$ cat src/rtl/pot_scan_ctrl_pkg.sv
// Shared types and constants for the slide-pot scan controller.
// Contents: slot enum, FSM state enum, slot-to-A2D-channel table,
// default timing parameters and slot/channel helper functions.
package pot_scan_pkg;

  localparam int unsigned RES_W       = 12;
  localparam int unsigned CHNL_W      = 3;
  localparam int unsigned NUM_SLOTS   = 6;
  localparam int unsigned DEF_GAP_CYC = 8;
  localparam int unsigned DEF_TO_CYC  = 4096;

  typedef enum logic [2:0] {
    SLOT_LP  = 3'd0,
    SLOT_B1  = 3'd1,
    SLOT_B2  = 3'd2,
    SLOT_B3  = 3'd3,
    SLOT_HP  = 3'd4,
    SLOT_VOL = 3'd5
  } slot_e;

  typedef enum logic [1:0] {
    ST_GAP   = 2'd0,
    ST_START = 2'd1,
    ST_WAIT  = 2'd2
  } state_e;

  // A2D channel wired to each pot, in scan order LP, B1, B2, B3, HP, VOL
  localparam logic [CHNL_W-1:0] SLOT_CHNL [NUM_SLOTS] =
    '{3'd1, 3'd0, 3'd4, 3'd2, 3'd3, 3'd7};

  // Channel lookup with a safe fallback for the two unused slot codes
  function automatic logic [CHNL_W-1:0] slot_chnl(input slot_e s);
    logic [CHNL_W-1:0] c;
    c = SLOT_CHNL[0];
    for (int i = 0; i < int'(NUM_SLOTS); i++) begin
      if (int'(s) == i) c = SLOT_CHNL[i];
    end
    return c;
  endfunction

  // Round-robin successor: VOL wraps back to LP
  function automatic slot_e next_slot(input slot_e s);
    return (s == SLOT_VOL) ? SLOT_LP : slot_e'(s + 3'd1);
  endfunction

endpackage

$ cat src/rtl/pot_scan_ctrl_if.sv
// A2D converter handshake between the scan controller and the A2D master.
//   strt_cnv  : one-cycle conversion request (controller -> A2D)
//   chnl      : channel select, held until cnv_cmplt (controller -> A2D)
//   cnv_cmplt : one-cycle completion pulse, res valid same cycle (A2D -> controller)
//   res       : conversion result (A2D -> controller)
// master = scan controller side, slave = A2D side.
interface pot_scan_ctrl_if;
  import pot_scan_pkg::*;

  logic              strt_cnv;
  logic [CHNL_W-1:0] chnl;
  logic              cnv_cmplt;
  logic [RES_W-1:0]  res;

  modport master (output strt_cnv, output chnl, input cnv_cmplt, input res);
  modport slave  (input strt_cnv, input chnl, output cnv_cmplt, output res);
endinterface

$ cat src/rtl/pot_scan_ctrl_smooth.sv
// pot_smooth: one latched pot word.
// Ports: clk, rst_n (async active-low), ld (load strobe), res (new sample),
//        val (registered pot word).
// Build option POT_FILT_EN: first load after reset takes res directly, later
// loads apply new = old + ((res - old) >>> 2), clamped to [0, 2^RES_W-1].
module pot_smooth
  import pot_scan_pkg::*;
(
  input  logic             clk,
  input  logic             rst_n,
  input  logic             ld,
  input  logic [RES_W-1:0] res,
  output logic [RES_W-1:0] val
);

  logic [RES_W-1:0] val_q, val_d;

`ifdef POT_FILT_EN
  localparam int unsigned EXT_W = RES_W + 1;

  logic                    seeded_q, seeded_d;
  logic signed [EXT_W-1:0] diff_c, step_c, sum_c;
  logic [RES_W-1:0]        filt_c;

  // Smoother step in RES_W+1 signed arithmetic; floor shift keeps sum between old and res
  always_comb begin
    diff_c = $signed({1'b0, res}) - $signed({1'b0, val_q});
    step_c = diff_c >>> 2;
    sum_c  = $signed({1'b0, val_q}) + step_c;
    // Any non-negative EXT_W-bit value already fits in RES_W bits, so only the low side clamps
    if (sum_c[EXT_W-1]) filt_c = '0;
    else                filt_c = sum_c[RES_W-1:0];
  end

  // Next value: unseeded slot loads raw, seeded slot loads filtered
  always_comb begin
    val_d    = val_q;
    seeded_d = seeded_q;
    if (ld) begin
      val_d    = seeded_q ? filt_c : res;
      seeded_d = 1'b1;
    end
  end

  always_ff @(posedge clk or negedge rst_n) begin
    if (!rst_n) begin
      val_q    <= '0;
      seeded_q <= 1'b0;
    end else begin
      val_q    <= val_d;
      seeded_q <= seeded_d;
    end
  end
`else
  // Plain latch of the conversion result
  always_comb begin
    val_d = val_q;
    if (ld) val_d = res;
  end

  always_ff @(posedge clk or negedge rst_n) begin
    if (!rst_n) val_q <= '0;
    else        val_q <= val_d;
  end
`endif

  assign val = val_q;

endmodule

$ cat src/rtl/pot_scan_ctrl.sv
// pot_scan_ctrl: round-robin sequencer for the slide-pot A2D converter.
// Ports: clk, rst_n (async active-low); a2d (pot_scan_ctrl_if.master:
//        strt_cnv, chnl out / cnv_cmplt, res in); POT_LP..POT_VOL latched
//        pot words; scan_done (pulse on VOL latch); pots_valid (sticky after
//        first full scan); to_err (pulse on conversion timeout).
// Build option POT_FILT_EN enables the per-pot smoother in pot_smooth.
module pot_scan_ctrl
  import pot_scan_pkg::*;
#(
  parameter int unsigned GAP_CYC = DEF_GAP_CYC,
  parameter int unsigned TO_CYC  = DEF_TO_CYC
)(
  input  logic             clk,
  input  logic             rst_n,
  pot_scan_ctrl_if.master  a2d,
  output logic [RES_W-1:0] POT_LP,
  output logic [RES_W-1:0] POT_B1,
  output logic [RES_W-1:0] POT_B2,
  output logic [RES_W-1:0] POT_B3,
  output logic [RES_W-1:0] POT_HP,
  output logic [RES_W-1:0] POT_VOL,
  output logic             scan_done,
  output logic             pots_valid,
  output logic             to_err
);

  localparam int unsigned GAP_W = $clog2(GAP_CYC + 1);
  localparam int unsigned TO_W  = $clog2(TO_CYC);

  state_e            state_q, state_d;
  logic [GAP_W-1:0]  gap_cnt_q, gap_cnt_d;
  logic [TO_W-1:0]   to_cnt_q, to_cnt_d;
  slot_e             slot_q, slot_d;
  logic [CHNL_W-1:0] chnl_q, chnl_d;
  logic              strt_cnv_q, strt_cnv_d;
  logic              scan_done_q, scan_done_d;
  logic              pots_valid_q, pots_valid_d;
  logic              to_err_q, to_err_d;
  logic              cmplt_c;
  logic [NUM_SLOTS-1:0] ld_c;
  logic [RES_W-1:0]  pot_val [NUM_SLOTS];

  // Completion is only honoured while a conversion is outstanding
  assign cmplt_c = (state_q == ST_WAIT) && a2d.cnv_cmplt;

  // Next-state and registered-output logic
  always_comb begin
    state_d      = state_q;
    gap_cnt_d    = gap_cnt_q;
    to_cnt_d     = to_cnt_q;
    slot_d       = slot_q;
    chnl_d       = chnl_q;
    strt_cnv_d   = 1'b0;
    scan_done_d  = 1'b0;
    pots_valid_d = pots_valid_q;
    to_err_d     = 1'b0;

    case (state_q)
      ST_GAP: begin
        if (gap_cnt_q == GAP_W'(GAP_CYC - 1)) begin
          state_d    = ST_START;
          gap_cnt_d  = '0;
          strt_cnv_d = 1'b1;
          chnl_d     = slot_chnl(slot_q);
        end else begin
          gap_cnt_d = gap_cnt_q + GAP_W'(1);
        end
      end
      ST_START: begin
        state_d  = ST_WAIT;
        to_cnt_d = '0;
      end
      ST_WAIT: begin
        if (cmplt_c) begin
          // Completion beats a coincident timeout
          state_d   = ST_GAP;
          gap_cnt_d = '0;
          slot_d    = next_slot(slot_q);
          if (slot_q == SLOT_VOL) begin
            scan_done_d  = 1'b1;
            pots_valid_d = 1'b1;
          end
        end else if (to_cnt_q == TO_W'(TO_CYC - 2)) begin
          // Counter reaching TO_CYC-1 on this edge lands to_err TO_CYC clocks after strt_cnv;
          // slot is held so the same channel is retried
          state_d   = ST_GAP;
          gap_cnt_d = '0;
          to_err_d  = 1'b1;
        end else begin
          to_cnt_d = to_cnt_q + TO_W'(1);
        end
      end
      default: begin
        state_d   = ST_GAP;
        gap_cnt_d = '0;
      end
    endcase
  end

  // One-hot load strobe for the slot being completed
  always_comb begin
    ld_c = '0;
    for (int i = 0; i < int'(NUM_SLOTS); i++) begin
      ld_c[i] = cmplt_c && (int'(slot_q) == i);
    end
  end

  always_ff @(posedge clk or negedge rst_n) begin
    if (!rst_n) begin
      state_q      <= ST_GAP;
      gap_cnt_q    <= '0;
      to_cnt_q     <= '0;
      slot_q       <= SLOT_LP;
      chnl_q       <= slot_chnl(SLOT_LP);
      strt_cnv_q   <= 1'b0;
      scan_done_q  <= 1'b0;
      pots_valid_q <= 1'b0;
      to_err_q     <= 1'b0;
    end else begin
      state_q      <= state_d;
      gap_cnt_q    <= gap_cnt_d;
      to_cnt_q     <= to_cnt_d;
      slot_q       <= slot_d;
      chnl_q       <= chnl_d;
      strt_cnv_q   <= strt_cnv_d;
      scan_done_q  <= scan_done_d;
      pots_valid_q <= pots_valid_d;
      to_err_q     <= to_err_d;
    end
  end

  // One holding register per pot
  for (genvar g = 0; g < int'(NUM_SLOTS); g++) begin : g_pot
    pot_smooth u_pot (
      .clk   (clk),
      .rst_n (rst_n),
      .ld    (ld_c[g]),
      .res   (a2d.res),
      .val   (pot_val[g])
    );
  end

  assign a2d.strt_cnv = strt_cnv_q;
  assign a2d.chnl     = chnl_q;
  assign POT_LP       = pot_val[0];
  assign POT_B1       = pot_val[1];
  assign POT_B2       = pot_val[2];
  assign POT_B3       = pot_val[3];
  assign POT_HP       = pot_val[4];
  assign POT_VOL      = pot_val[5];
  assign scan_done    = scan_done_q;
  assign pots_valid   = pots_valid_q;
  assign to_err       = to_err_q;

endmodule

$ cat src/flat_wrapper.sv
// flat-port wrapper written by rule: the top's interface ports become plain ports
module pot_scan_ctrl_flat import pot_scan_pkg::*;
#(
  parameter int unsigned GAP_CYC = DEF_GAP_CYC,
  parameter int unsigned TO_CYC  = DEF_TO_CYC
)
  (clk, rst_n, POT_LP, POT_B1, POT_B2, POT_B3, POT_HP, POT_VOL, scan_done, pots_valid, to_err, a2d_strt_cnv, a2d_chnl, a2d_cnv_cmplt, a2d_res);
  pot_scan_ctrl_if a2d_i ();
  input  logic clk;
  input  logic rst_n;
  output logic [RES_W-1:0] POT_LP;
  output logic [RES_W-1:0] POT_B1;
  output logic [RES_W-1:0] POT_B2;
  output logic [RES_W-1:0] POT_B3;
  output logic [RES_W-1:0] POT_HP;
  output logic [RES_W-1:0] POT_VOL;
  output logic scan_done;
  output logic pots_valid;
  output logic to_err;
  output wire logic [$bits(a2d_i.strt_cnv)-1:0] a2d_strt_cnv;
  output wire logic [$bits(a2d_i.chnl)-1:0] a2d_chnl;
  input wire logic [$bits(a2d_i.cnv_cmplt)-1:0] a2d_cnv_cmplt;
  input wire logic [$bits(a2d_i.res)-1:0] a2d_res;
  assign a2d_strt_cnv = a2d_i.strt_cnv;
  assign a2d_chnl = a2d_i.chnl;
  assign a2d_i.cnv_cmplt = a2d_cnv_cmplt;
  assign a2d_i.res = a2d_res;
  pot_scan_ctrl #(.GAP_CYC(GAP_CYC), .TO_CYC(TO_CYC)) u_core (.clk(clk), .rst_n(rst_n), .a2d(a2d_i), .POT_LP(POT_LP), .POT_B1(POT_B1), .POT_B2(POT_B2), .POT_B3(POT_B3), .POT_HP(POT_HP), .POT_VOL(POT_VOL), .scan_done(scan_done), .pots_valid(pots_valid), .to_err(to_err));
endmodule
$ cat config.mk
export PLATFORM = asap7
export DESIGN_NAME = pot_scan_ctrl_flat
export DESIGN_NICKNAME = d
export VERILOG_FILES = /design/src/rtl/pot_scan_ctrl_pkg.sv /design/src/rtl/pot_scan_ctrl_if.sv /design/src/rtl/pot_scan_ctrl_smooth.sv /design/src/rtl/pot_scan_ctrl.sv /design/src/flat_wrapper.sv
export SDC_FILE = /design/constraint.sdc
export NUM_CORES = 1
export LEC_CHECK = 0
export CAP_MARGIN = 20
export CORE_MARGIN = 2
export CORE_UTILIZATION = 55
export CORNER = TC
export DETAILED_ROUTE_END_ITERATION = 8
export DONT_BUFFER_PORTS = 1
export PLACE_DENSITY = 0.78
export SYNTH_ARGS = -nofsm -noshare
export SYNTH_HDL_FRONTEND = slang
export SYNTH_SLANG_ARGS = --single-unit
$ cat constraint.sdc
# times in ps, capacitances in fF
create_clock -name clk -period 270 [get_ports clk]
set_input_delay 13.5 -clock clk [delete_from_list [all_inputs] [get_ports clk]]
set_output_delay 13.5 -clock clk [all_outputs]
set_load 1 [all_outputs]
### After elaboration in Yosys (flattened, before gate mapping)

Index checks and enable logic that the tools add are counted.

| word-level totals | value |
|---|---|
| bits in registers | 100 |
| input port bits | 15 |
| output and inout bits | 79 |
| logic and storage cells | 74 |

| operators by class | value |
|---|---|
| add/sub/neg operators | 3 |
| equal/unequal tests | 14 |
| multiplexer cells | 25 |
| bitwise logic cells | 1 |
| reductions and logical operators | 16 |

Operators with widths:

| operator | number |
|---|---|
| $mux 12 | 2 |
| $pmux 12 s2 | 1 |
| $eq 3x3->1 const B | 5 |
| $mux 3 | 5 |
| $add 12x1->12 const B | 1 |
| $eq 12x12->1 const B | 1 |
| $mux 4 | 3 |
| $pmux 4 s3 | 1 |
| $mux 1 | 9 |
| $reduce_and 2->1 | 4 |
| $logic_and 1x1->1 | 7 |
| $mux 2 | 3 |
| $pmux 2 s3 | 1 |
| $reduce_and 3->1 | 2 |
| $add 4x1->4 const B | 1 |
| $eq 4x3->1 const B | 1 |
| $ne 2x2->1 const B | 2 |
| $add 3x1->3 const B | 1 |
| $eq 3x2->1 const B | 1 |
| $logic_not 3->1 | 1 |
| $ne 3x2->1 const B | 1 |
| $eq 2x1->1 const B | 1 |
| $eq 2x2->1 const B | 1 |
| $logic_not 2->1 | 1 |
| 3 further kinds | 3 |

### Longest topological paths before layout

Gate-level depths: netlist (run 1).

| depth | value |
|---|---|
| depth in word-level cells | 6 |
| gate-level depth with buffers | 8 |
| mapped depth without buffers | 6 |

### Hierarchy

From an unflattened synthesis (run 1), not the netlist that was laid out.

| unflattened totals | value |
|---|---|
| cells, all modules | 479 |
| area, all modules | 70.728 sq um |

Modules (own cells, without submodules):

| module | instances | cells an instance | area each (sq um) | seq. area each (sq um) |
|---|---|---|---|---|
| pot_smooth | 6 | 52 | 7.829 | 4.549 |
| pot_scan_ctrl | 1 | 167 | 23.751 | 10.614 |

### Worst setup path before layout (run 1)

Ideal clock, no wire load.

| timing path | value |
|---|---|
| path kind | register to register |
| start point | register u_core.to_cnt_q[0] |
| end point | register u_core.to_cnt_q[10] |
| arrival time | 254.8 ps |
| data required time | 261.5 ps |
| setup slack | 6.7 ps |
| stages on the path, launching flop included | 7 |
| cell sequence | DFFASRHQNx1 -> OR3x2 -> OR2x2 -> BUFx6f -> OR5x1 -> AND3x1 -> AO21x2 |

| between the ends | value |
|---|---|
| cells in the longest elaborated chain, start to end | 4 |
| elaborated cells on any way between the ends | 7 |

RTL lines:

| item | RTL line | text |
|---|---|---|
| from (decl) | pot_scan_ctrl.sv:32 | `logic [TO_W-1:0] to_cnt_q, to_cnt_d;` |
| from (signal assigned) | pot_scan_ctrl.sv:122 | `to_cnt_q <= to_cnt_d;` |
| $add 12x1->12 | pot_scan_ctrl.sv:90 | `to_cnt_d = to_cnt_q + TO_W'(1);` |
| $mux 12 | pot_scan_ctrl.sv:83 | `end else if (to_cnt_q == TO_W'(TO_CYC - 2)) begin` |
| $mux 12 | pot_scan_ctrl.sv:74 | `if (cmplt_c) begin` |
| $pmux 12 s2 | pot_scan_ctrl.sv:58 | `case (state_q)` |

Parallel ways exist; a longest one is shown, timed or not. The select of a mux whose other input is x is not followed.
A chain may end at the register's enable or synchronous reset.

### Final worst setup path (run 1)

| timing path | value |
|---|---|
| start point | register u_core.state_q[1] |
| end point | register u_core.to_cnt_q[10] |

| between the ends | value |
|---|---|
| cells in the longest elaborated chain, start to end | 4 |
| elaborated cells on any way between the ends | 8 |

RTL lines:

| item | RTL line | text |
|---|---|---|
| from (decl) | pot_scan_ctrl.sv:30 | `state_e state_q, state_d;` |
| from (signal assigned) | pot_scan_ctrl.sv:120 | `state_q <= state_d;` |
| $eq 2x2->1 | pot_scan_ctrl.sv:44, pot_scan_ctrl.sv:58 |  |
| $logic_and 1x1->1 | pot_scan_ctrl.sv:44 | `assign cmplt_c = (state_q == ST_WAIT) && a2d.cnv_cmplt;` |
| $ne 2x2->1 (no line) | - |  |
| $reduce_and 3->1 (no line) | - |  |

Parallel ways exist; a longest one is shown, timed or not.

==> impl_metrics.csv, run 1 <==
group,metric,value,unit
run_status,status,"finished, final reports clean",
logic_synthesis,synthXorXnorAreaFrac,0.2382,%
job,cap_violations,0,
floorplan,start_util,56.86,%
grt,grt_max_degree,100,
cts,clock_latency,66,ps
logic_synthesis,ys_seq_elements,100,
detailed_routing,routed_wl,1632,µm
layout,fillers,591,
logic_synthesis,synth_cell_type_count,33,
detailed_routing,vias,4893,
critical_path,cp.required,319,ps
logic_synthesis,yosys.area.top_type,"DFFASRHQNx1",
cts,htreeDepth,3,
place,place_hpwl,1103,µm
sta,layout_min_cycle_time,264.7,ps
cts,clockRootBuffer,"BUFx4",
sta,rsz0062_at_grt,"false",
logic_synthesis,synthSimpleGateAreaFrac,17.67,%
sta,slew_headroom,41.95,%
grt,grt_pass1_vias,4350,
cts,path_clk_slew,29,ps
detailed_routing,routedWlPerCell,2.267,µm
critical_path,critical_path.max_fanout,10,
layout,drive_above_1_share,22.19,%
cts,cts_tree,"built",
sta,hold_violations,0,
floorplan,coreArea,118.4,µm²
power_and_ir_drop,total_leakage_power,0.05629,µW
grt,track_usage,8.477,%
place,gp_congestion,0.5712,
critical_path,endpoint_kind,"flip-flop",
layout,seq_area,37.91,µm²
logic_synthesis,synth_area_per_cell,0.1423,µm²
sta,fin_crit_sh,98.03,%
sta,slew_violations,0,
power_and_ir_drop,irDropWorstVdd,8.433,mV
logic_synthesis,synth_top_area_share,56.31,%
detailed_routing,postRouteAntennaNets,0,
sta,final-setup-viol-count,0,
logic_synthesis,postSynthCellCount,473,
floorplan,die_w,15.06,µm
floorplan,num_rows,40,
critical_path,crit_type,"reg -> reg",
grt,grt_pass1_wl,2435,µm
layout,syn_to_final_growth,19.38,%
logic_synthesis,synthAdderAreaFrac,0,%
logic_synthesis,yosysMostFrequentCell,"INVx1",
cts,clockBufferDepth,2,
floorplan,io_pins,94,
logic_synthesis,ys.flop_type,"DFFASRHQNx1",
detailed_routing,dr.pass1.iters,4,
detailed_routing,vias_per_cell,6.796,
critical_path,startpoint_type,"flip-flop",
logic_synthesis,synth_comb_area_leader,"simple AND/OR/NAND/NOR gates",
cts,numCtsBuffers,9,
grt,grt-ovfl-total,0,
min_path,min_path_type,"in -> reg",
detailed_routing,drtIter0Drc,134,
critical_path,cp.arrival,314,ps
place,io_buffers,0,
logic_synthesis,yosysWarnings,1,
sta,fin_skew,4.838,ps
layout,nets,650,
layout,multi_input_area,22.57,µm²
detailed_routing,route.detailed.drc,0,
logic_synthesis,synth_common_cells,"106 x INVx1, 100 x DFFASRHQNx1, 80 x AO21x1",
layout,n_antenna_cell,0,
cts,numClockSinks,100,
sta,tightest_slew,185.8,ps
logic_synthesis,synth_area_leaders,"DFFASRHQNx1 56%, AO21x1 10%, AND3x1 7.7%",
logic_synthesis,synth_area,67.32,µm²
logic_synthesis,synth_compound_area_share,14.99,%
logic_synthesis,seq_area_frac_synth,56.31,%
power_and_ir_drop,powerDensity,19000,mW/mm²
logic_synthesis,synthArstFlopShare,100.0,%
layout,fin_util,67.88,%
sta,hold_slack,3.160,ps
sta,clock.fmax,3778,MHz
floorplan,die_area,226.9,µm²
floorplan,die_h,15.06,µm
[critical path, cell delays in order (launching register included)]
cell and delay, ps:
DFFASRHQNx1 74, BUFx6f 28, OR3x1 35, BUFx6f 25, OR5x1 51, INVx1 12, AO21x2 21
[per-layer routing]
metal / up-vias / GRT usage [%] / wire length, µm
M1: 1728 / - / -
M2: 2653 / 17.66 / 503
M3: 444 / 17.81 / 818
M4: 68 / 3.378 / 239
M5: 0 / 2.520 / 70
M6: 0 / 0 / 0
M7: - / 0 / 0
[report_power, final]
part,total (µW),internal (µW),switching (µW)
Sequential,679,600,79.0
Clock,244,96.5,147
Combinational,604,256,348
Total,1530,953,574
[flip-flops by register name (all words and copies together) (netlist names), 2 cells and up]
register,flops
u_core.g_pot.u_pot.val,72
u_core.a2d.chnl,3
u_core.state_q,2
u_core.to_cnt_q,12
u_core.gap_cnt_q,4
u_core.slot_q,3
[path summary, 6_finish.rpt]
path	slack (ps)	cells past startpoint	end	from
worst max register to register	5	6	u_core.to_cnt_q[10]$_DFFE_PN0P_	u_core.state_q[1]$_DFFE_PN0P_
min in group asynchronous	6	5	u_core.a2d.chnl[0]$_DFFE_PN1P_	rst_n
worst max-delay path	5	6	u_core.to_cnt_q[10]$_DFFE_PN0P_	u_core.state_q[1]$_DFFE_PN0P_
worst min-delay path	3	3	u_core.scan_done$_DFF_PN0_	a2d_cnv_cmplt
worst min register to register	58	1	u_core.a2d.chnl[0]$_DFFE_PN1P_	u_core.a2d.chnl[0]$_DFFE_PN1P_
max in group asynchronous	186	5	u_core.state_q[0]$_DFFE_PN0P_	rst_n
[through the flow]
stage	setup WS (ps)	setup TNS [ps]	power [µW]	instance area, µm²	instances
6_report	5.328	0	1527	80.37	720
5_1_grt	0.7906	0	1584	80.37	720
4_1_cts	2.707	0	1509	79.45	714
3_5_place_dp	-13.89	-147.0	1240	74.07	652
3_3_place_gp	-8.177	-56.06	1228	74.07	652
2_1_floorplan	6.732	0	1141	71.65	572
[layout make-up]
| cell class | instances | area share [%] |
|---|---|---|
| multi-input combinational | 238 | 28.08 |
| sequential | 100 | 47.17 |
| tap | 80 | 2.903 |
| clock buffer | 11 | 1.615 |
| tie | 100 | 5.443 |
| timing repair buffer | 78 | 8.309 |
| inverter | 108 | 5.969 |
| clock inverter | 5 | 0.5080 |
[timing repair]
| item | CTS | global route |
|---|---|---|
| hold endpoints to repair | 179 | 0 |
| hold buffers | 44 | 0 |
| setup buffers | 2 | 6 |
| pin swaps | 0 | 1 |
| setup endpoints to repair | 30 | 53 |
[logic make-up (layout without fill, tap and decap cells)]
kind of cell | after synthesis | in the layout
xor gates and xnor gates | 1 | 1
buffers and inverters | 134 | 202
DFF | 100 | 100
and+or+nand+nor | 130 | 130
other | 1 | 100
AOI/OAI and AO/OA | 107 | 107
[layout by cell type (no fill, tap or decap), types with 2 or more instances in the layout]
cell         instances
OA21x2              10
BUFx6f               5
NAND2x2              3
INVx4                4
NOR2x1              19
INVx1              106
OR3x2                2
NOR3x1               2
AND3x1              58
OR2x2                4
DFFASRHQNx1        100
TIEHIx1            100
OR5x1                2
OR3x1               10
BUFx3               29
AND4x1               4
INVx3                3
AO21x1              80
OA211x2              3
BUFx2               42
BUFx4                9
AOI21x1              5
NAND2x1              2
AND2x2              14
OAI21x1              5
BUFx8                3
OR4x2                4
(Power assumes the default switching activity.)
==> inputs of run 2 (changes only) <==
Clock period 270 ps to 231 ps, I/O delays scaled along.
==> run 2 against run 1 <==
The flow now finishes with violations (negative setup slack); clock skew increased by 0.75 ps; sequential cell count unchanged; largest power group is now combinational cells; clock power increased by 18%; critical endpoint is now u_core.to_cnt_q[7]$_DFFE_PN0P_; maximum frequency increased by 4.1%.
==> impl_metrics.csv, run 2 (synthesized netlist as in run 1, its figures left out) <==
group,metric,value,unit
run_status,status,"finished with violations",
run_status,failed_checks,"negative setup slack",
sta,layout_min_cycle_time,254.1,ps
detailed_routing,wl_m4,245,µm
floorplan,start_util,56.86,%
floorplan,die_h,15.06,µm
detailed_routing,wirelength_m2,541,µm
floorplan,coreArea,118.4,µm²
critical_path,max_stage_delay,71,ps
sta,tightest_slew,158.7,ps
cts,numCtsBuffers,9,
critical_path,cp.arrival,303,ps
cts,path_clk_slew,30,ps
detailed_routing,route.m3.wl,854,µm
sta,fin_skew,5.592,ps
critical_path,endpoint_kind,"flip-flop",
layout,final_common_cell,"INVx1",
layout,drive_above_1_share,29.34,%
floorplan,num_rows,40,
critical_path,crit_buf_inv,2,
place,io_buffers,0,
power_and_ir_drop,total_leakage_power,0.07087,µW
sta,slew_violations,0,
sta,fin_crit_sh,110.0,%
cts,clock_latency,67,ps
place,place_hpwl,1110,µm
layout,final_cell_mix,"103 x INVx1, 100 x DFFASRHQNx1, 100 x TIEHIx1, 80 x AO21x1, 57 x AND3x1",
critical_path,cp_top_family,"flip-flops",
grt,grt_max_degree,100,
layout,n_antenna_cell,0,
grt,grt_pass1_vias,4479,
critical_path,critical_path.max_fanout,6,
cts,cts_tree,"built",
sta,rsz0062_at_grt,"true",
place,place_inst,675,
layout,largest_register_ffs,72,
critical_path,startpoint_type,"flip-flop",
detailed_routing,routedWlPerCell,2.252,µm
detailed_routing,routed_wl,1723,µm
sta,layout_setup_ws,-23.13,ps
sta,final-setup-viol-count,93,
detailed_routing,dr.pass1.iters,4,
floorplan,io_pins,94,
layout,stdcell_count,765,
detailed_routing,vias,5145,
power_and_ir_drop,irDropWorstVdd,13.91,mV
job,cap_violations,0,
critical_path,crit_type,"reg -> reg",
critical_path,crit_chain,"INVx3 > OR3x1 > AO22x2 > INVx4 > AND4x1 > OA21x2",
min_path,min_path_type,"in -> reg",
layout,nets,696,
sta,hold_violations,0,
layout,fillers,522,
cts,numClockSinks,100,
floorplan,die_area,226.9,µm²
cts,clockRootBuffer,"BUFx4",
sta,final.setup.tns,-1447,ps
sta,clock.fmax,3935,MHz
power_and_ir_drop,powerDensity,22020,mW/mm²
layout,syn_to_final_growth,29.85,%
detailed_routing,postRouteAntennaNets,0,
cts,clockBufferDepth,2,
grt,grt-ovfl-total,0,
grt,track_usage,8.778,%
sta,slew_headroom,50.42,%
floorplan,die_w,15.06,µm
layout,fin_util,73.83,%
cts,htreeDepth,3,
detailed_routing,route.detailed.drc,0,
detailed_routing,vias_per_cell,6.725,
critical_path,critPathSlowestCell,"DFFASRHQNx1",
critical_path,cp.required,280,ps
detailed_routing,drtIter0Drc,174,
grt,grt_pass1_wl,2542,µm
place,gp_congestion,0.5700,
==> run 2: worst register-to-register path, stage delays in order (launching register included) <==
cell	delay, ps
DFFASRHQNx1	71
INVx3	15
OR3x1	37
AO22x2	42
INVx4	17
AND4x1	30
OA21x2	23
==> run 2: what timing repair did <==
item,in CTS,in global routing
pin swaps,25,22
setup endpoints to repair,91,91
gates cloned,6,2
hold buffers,38,8
hold endpoints to repair,175,15
setup buffers,12,9
==> run 2: through the flow <==
stage	hold slack (ps)	cell area (µm²)	setup slack, ps	power [µW]
detailed placement	-6.375	76.57	-25.21	1505
finish	2.041	87.41	-23.13	1925
CTS	-55.39	84.64	-17.94	1863
global route	0.3943	87.41	-28.62	1996
global placement	-5.342	76.57	-23.49	1492
floorplan	-15.12	72.45	-30.25	1352
==> run 2: worst paths after layout <==
path,startpoint,end,slack [ps],cells past startpoint
worst max-delay path,u_core.state_q[0]$_DFFE_PN0P_,u_core.to_cnt_q[7]$_DFFE_PN0P_,-23,6
max in group asynchronous,rst_n,u_core.to_cnt_q[6]$_DFFE_PN0P_,151,5
worst min register to register,u_core.a2d.chnl[0]$_DFFE_PN1P_,u_core.a2d.chnl[0]$_DFFE_PN1P_,60,1
worst max register to register,u_core.state_q[0]$_DFFE_PN0P_,u_core.to_cnt_q[7]$_DFFE_PN0P_,-23,6
worst min-delay path,a2d_res[1],u_core.g_pot[4].u_pot.val[1]$_DFFE_PN0P_,2,4
min in group asynchronous,rst_n,u_core.a2d.chnl[0]$_DFFE_PN1P_,2,5
==> run 2: layout make-up <==
cell class | instances | area (µm²) | area share, %
Sequential cell | 100 | 37.91 | 43.37
Multi-Input combinational cell | 239 | 24.13 | 27.61
Timing Repair Buffer | 123 | 11.91 | 13.63
Inverter | 108 | 4.870 | 5.571
Tie cell | 100 | 4.374 | 5.004
Tap cell | 80 | 2.333 | 2.669
Clock buffer | 11 | 1.298 | 1.485
Clock inverter | 4 | 0.5832 | 0.6672
==> run 2: routing by layer <==
| metal | global-route usage [%] | part of all wire (%) | vias up |
|---|---|---|---|
| M2 | 19.57 | 31 | 2789 |
| M1 | - | - | 1819 |
| M5 | 2.661 | 4.7 | 0 |
| M3 | 17.56 | 50 | 465 |
| M7 | 0 | 0 | - |
| M4 | 3.206 | 14 | 72 |
| M6 | 0 | 0 | 0 |
==> run 2: power by group <==
part / switching (µW) / leakage [µW] / internal, µW / total [µW]
Sequential: 95.7 / 0.0158 / 701 / 797
Combinational: 453 / 0.0530 / 387 / 840
Clock: 175 / 0.00207 / 113 / 289
==> inputs of run 3 (changes only) <==
Settings changed: CORE_ASPECT_RATIO set to 0.7.
==> run 3 against run 2 <==
The flow finishes with violations (negative hold slack, negative setup slack); critical endpoint unchanged; sequential cell count unchanged; routed wire length down 2.0%; critical path type unchanged; first-iteration DRC count up 32%; clock-buffer cell count down 1; clock power down 2%; via count up 1.2%.
==> impl_metrics.csv, run 3 (synthesized netlist as in run 1, its figures left out) <==
group,metric,value,unit
run_status,status,"finished with violations",
run_status,failed_checks,"negative hold slack, negative setup slack",
cts,numCtsBuffers,9,
critical_path,critPathSlowestCell,"DFFASRHQNx1",
critical_path,startpoint_type,"flip-flop",
critical_path,r2r_slack,-31,ps
sta,final-setup-viol-count,93,
sta,slew_violations,0,
grt,use_m4,4.949,%
cts,cts_tree,"built",
critical_path,reg2reg_depth,6,
critical_path,max_stage_delay,79,ps
cts,path_clk_slew,31,ps
grt,busiest_layer,"M2",
grt,grt_pass1_vias,4627,
critical_path,crit_type,"reg -> reg",
sta,final.setup.tns,-1950,ps
cts,clockRootBuffer,"BUFx4",
sta,hold_violations,9,
place,place_hpwl,1147,µm
critical_path,cp.required,281,ps
place,gp_congestion,0.5928,
detailed_routing,wirelength_m2,531,µm
layout,final_cell_mix,"104 x INVx1, 100 x DFFASRHQNx1, 100 x TIEHIx1, 80 x AO21x1, 56 x AND3x1",
power_and_ir_drop,irDropWorstVdd,6.318,mV
cts,clockBufferDepth,2,
detailed_routing,route.detailed.drc,0,
sta,fin_skew,5.705,ps
power_and_ir_drop,powerDensity,22200,mW/mm²
sta,clock.fmax,3815,MHz
critical_path,rr_startpoint,"u_core.state_q[0]$_DFFE_PN0P_",
critical_path,path_depth,6,
sta,tightest_slew,209.0,ps
floorplan,die_area,228.3,µm²
job,cap_violations,0,
layout,fin_util,73.45,%
layout,stdcell_area,85.88,µm²
layout,largest_register_ffs,72,
cts,numClockSinks,100,
layout,n_antenna_cell,0,
grt,track_usage,8.750,%
detailed_routing,wl_m4,327,µm
floorplan,coreArea,116.9,µm²
layout,syn_to_final_growth,27.57,%
critical_path,crit_buf_inv,2,
detailed_routing,vias,5209,
grt,grt_max_degree,101,
sta,slew_headroom,34.70,%
sta,fin_crit_sh,113.5,%
floorplan,start_util,57.58,%
layout,final_common_cell,"INVx1",
power_and_ir_drop,total_leakage_power,0.06709,µW
place,io_buffers,0,
floorplan,num_rows,33,
detailed_routing,postRouteAntennaNets,0,
detailed_routing,route.m3.wl,765,µm
sta,layout_setup_ws,-31.11,ps
critical_path,cp.arrival,313,ps
layout,nets,682,
grt,grt_use_m2,19.43,%
critical_path,r2r_end,"u_core.to_cnt_q[7]$_DFFE_PN0P_",
detailed_routing,routed_wl,1688,µm
floorplan,io_pins,94,
min_path,min_path_type,"in -> reg",
floorplan,die_w,17.22,µm
critical_path,critical_path.max_fanout,7,
critical_path,cp_top_family,"flip-flops",
grt,grt-ovfl-total,0,
layout,drive_above_1_share,28.57,%
grt,grt_pass1_wl,2533,µm
critical_path,worstSetupEndpoint,"u_core.to_cnt_q[7]$_DFFE_PN0P_",
cts,htreeDepth,3,
sta,hold_slack,-53.04,ps
cts,clock_latency,68,ps
floorplan,die_h,13.26,µm
detailed_routing,routedWlPerCell,2.287,µm
critical_path,endpoint_kind,"flip-flop",
detailed_routing,drtIter0Drc,230,
critical_path,setup.worst_path.start,"u_core.state_q[0]$_DFFE_PN0P_",
critical_path,crit_chain,"INVx3 > OR3x1 > AO22x2 > INVx4 > AND4x1 > OA21x2",
power_and_ir_drop,p_total,1906,µW
grt,grtUsagem3,16.35,%
sta,rsz0062_at_grt,"true",
detailed_routing,vias_per_cell,7.058,
sta,layout_min_cycle_time,262.1,ps
place,place_area,75.55,µm²
detailed_routing,dr.pass1.iters,4,
==> run 3: cell types whose count changed in the layout (fill, tap and decap cells not counted), sizes merged <==
cell     previous run  this run
INV               111       112
NAND2               6         8
CKINVDC             1         2
BUF               134       117
==> run 3: power breakdown <==
part / leakage (µW) / total, µW / switching, µW / internal, µW
Sequential: 0.0158 / 798 / 97.2 / 701
Combinational: 0.0494 / 827 / 458 / 368
Clock: 0.00196 / 282 / 182 / 99.9
==> run 3: routing by layer <==
layer / vias to the layer above / share of wire [%]
M7: - / 0
M6: 0 / 0.12
M5: 2 / 3.6
M4: 75 / 19
M3: 549 / 45
M2: 2789 / 31
M1: 1794 / -
==> run 3: final cells by class <==
class,instances,area (µm²)
Multi-Input combinational cell,241,24.42
Clock buffer,10,1.094
Clock inverter,6,0.9769
Timing Repair Buffer,107,10.35
Fill cell,504,31.04
Tie cell,100,4.374
Sequential cell,100,37.91
Tap cell,66,1.925
Inverter,108,4.826
==> run 3: worst min-delay path by stage <==
stage	startpoint	to	slack, ps	depth (start not counted)
after global placement	rst_n	u_core.to_cnt_q[9]$_DFFE_PN0P_	-4	0
after global routing	a2d_res[10]	u_core.g_pot[0].u_pot.val[10]$_DFFE_PN0P_	-58	1
final	a2d_res[10]	u_core.g_pot[0].u_pot.val[10]$_DFFE_PN0P_	-53	1
after CTS	a2d_res[10]	u_core.g_pot[0].u_pot.val[10]$_DFFE_PN0P_	-57	1
after detailed placement	rst_n	u_core.to_cnt_q[8]$_DFFE_PN0P_	-3	0
after floorplan	rst_n	u_core.a2d.chnl[0]$_DFFE_PN1P_	-15	0
==> run 3: timing repair <==
item | 4_1_cts | 5_1_grt
setup buffers | 14 | 3
pin swaps | 25 | 32
setup endpoints to repair | 92 | 96
cloned | 5 | 1
hold endpoints to repair | 176 | 9
hold buffers | 42 | 2
==> run 3: through the flow <==
| stage | cells | setup WS (ps) | hold WS (ps) |
|---|---|---|---|
| finish | 738 | -31.11 | -53.04 |
| global route | 738 | -33.74 | -58.43 |
| CTS | 733 | -25.49 | -56.52 |
| detailed placement | 656 | -34.49 | -3.470 |
| global placement | 656 | -29.07 | -3.684 |
| floorplan | 572 | -30.25 | -15.12 |
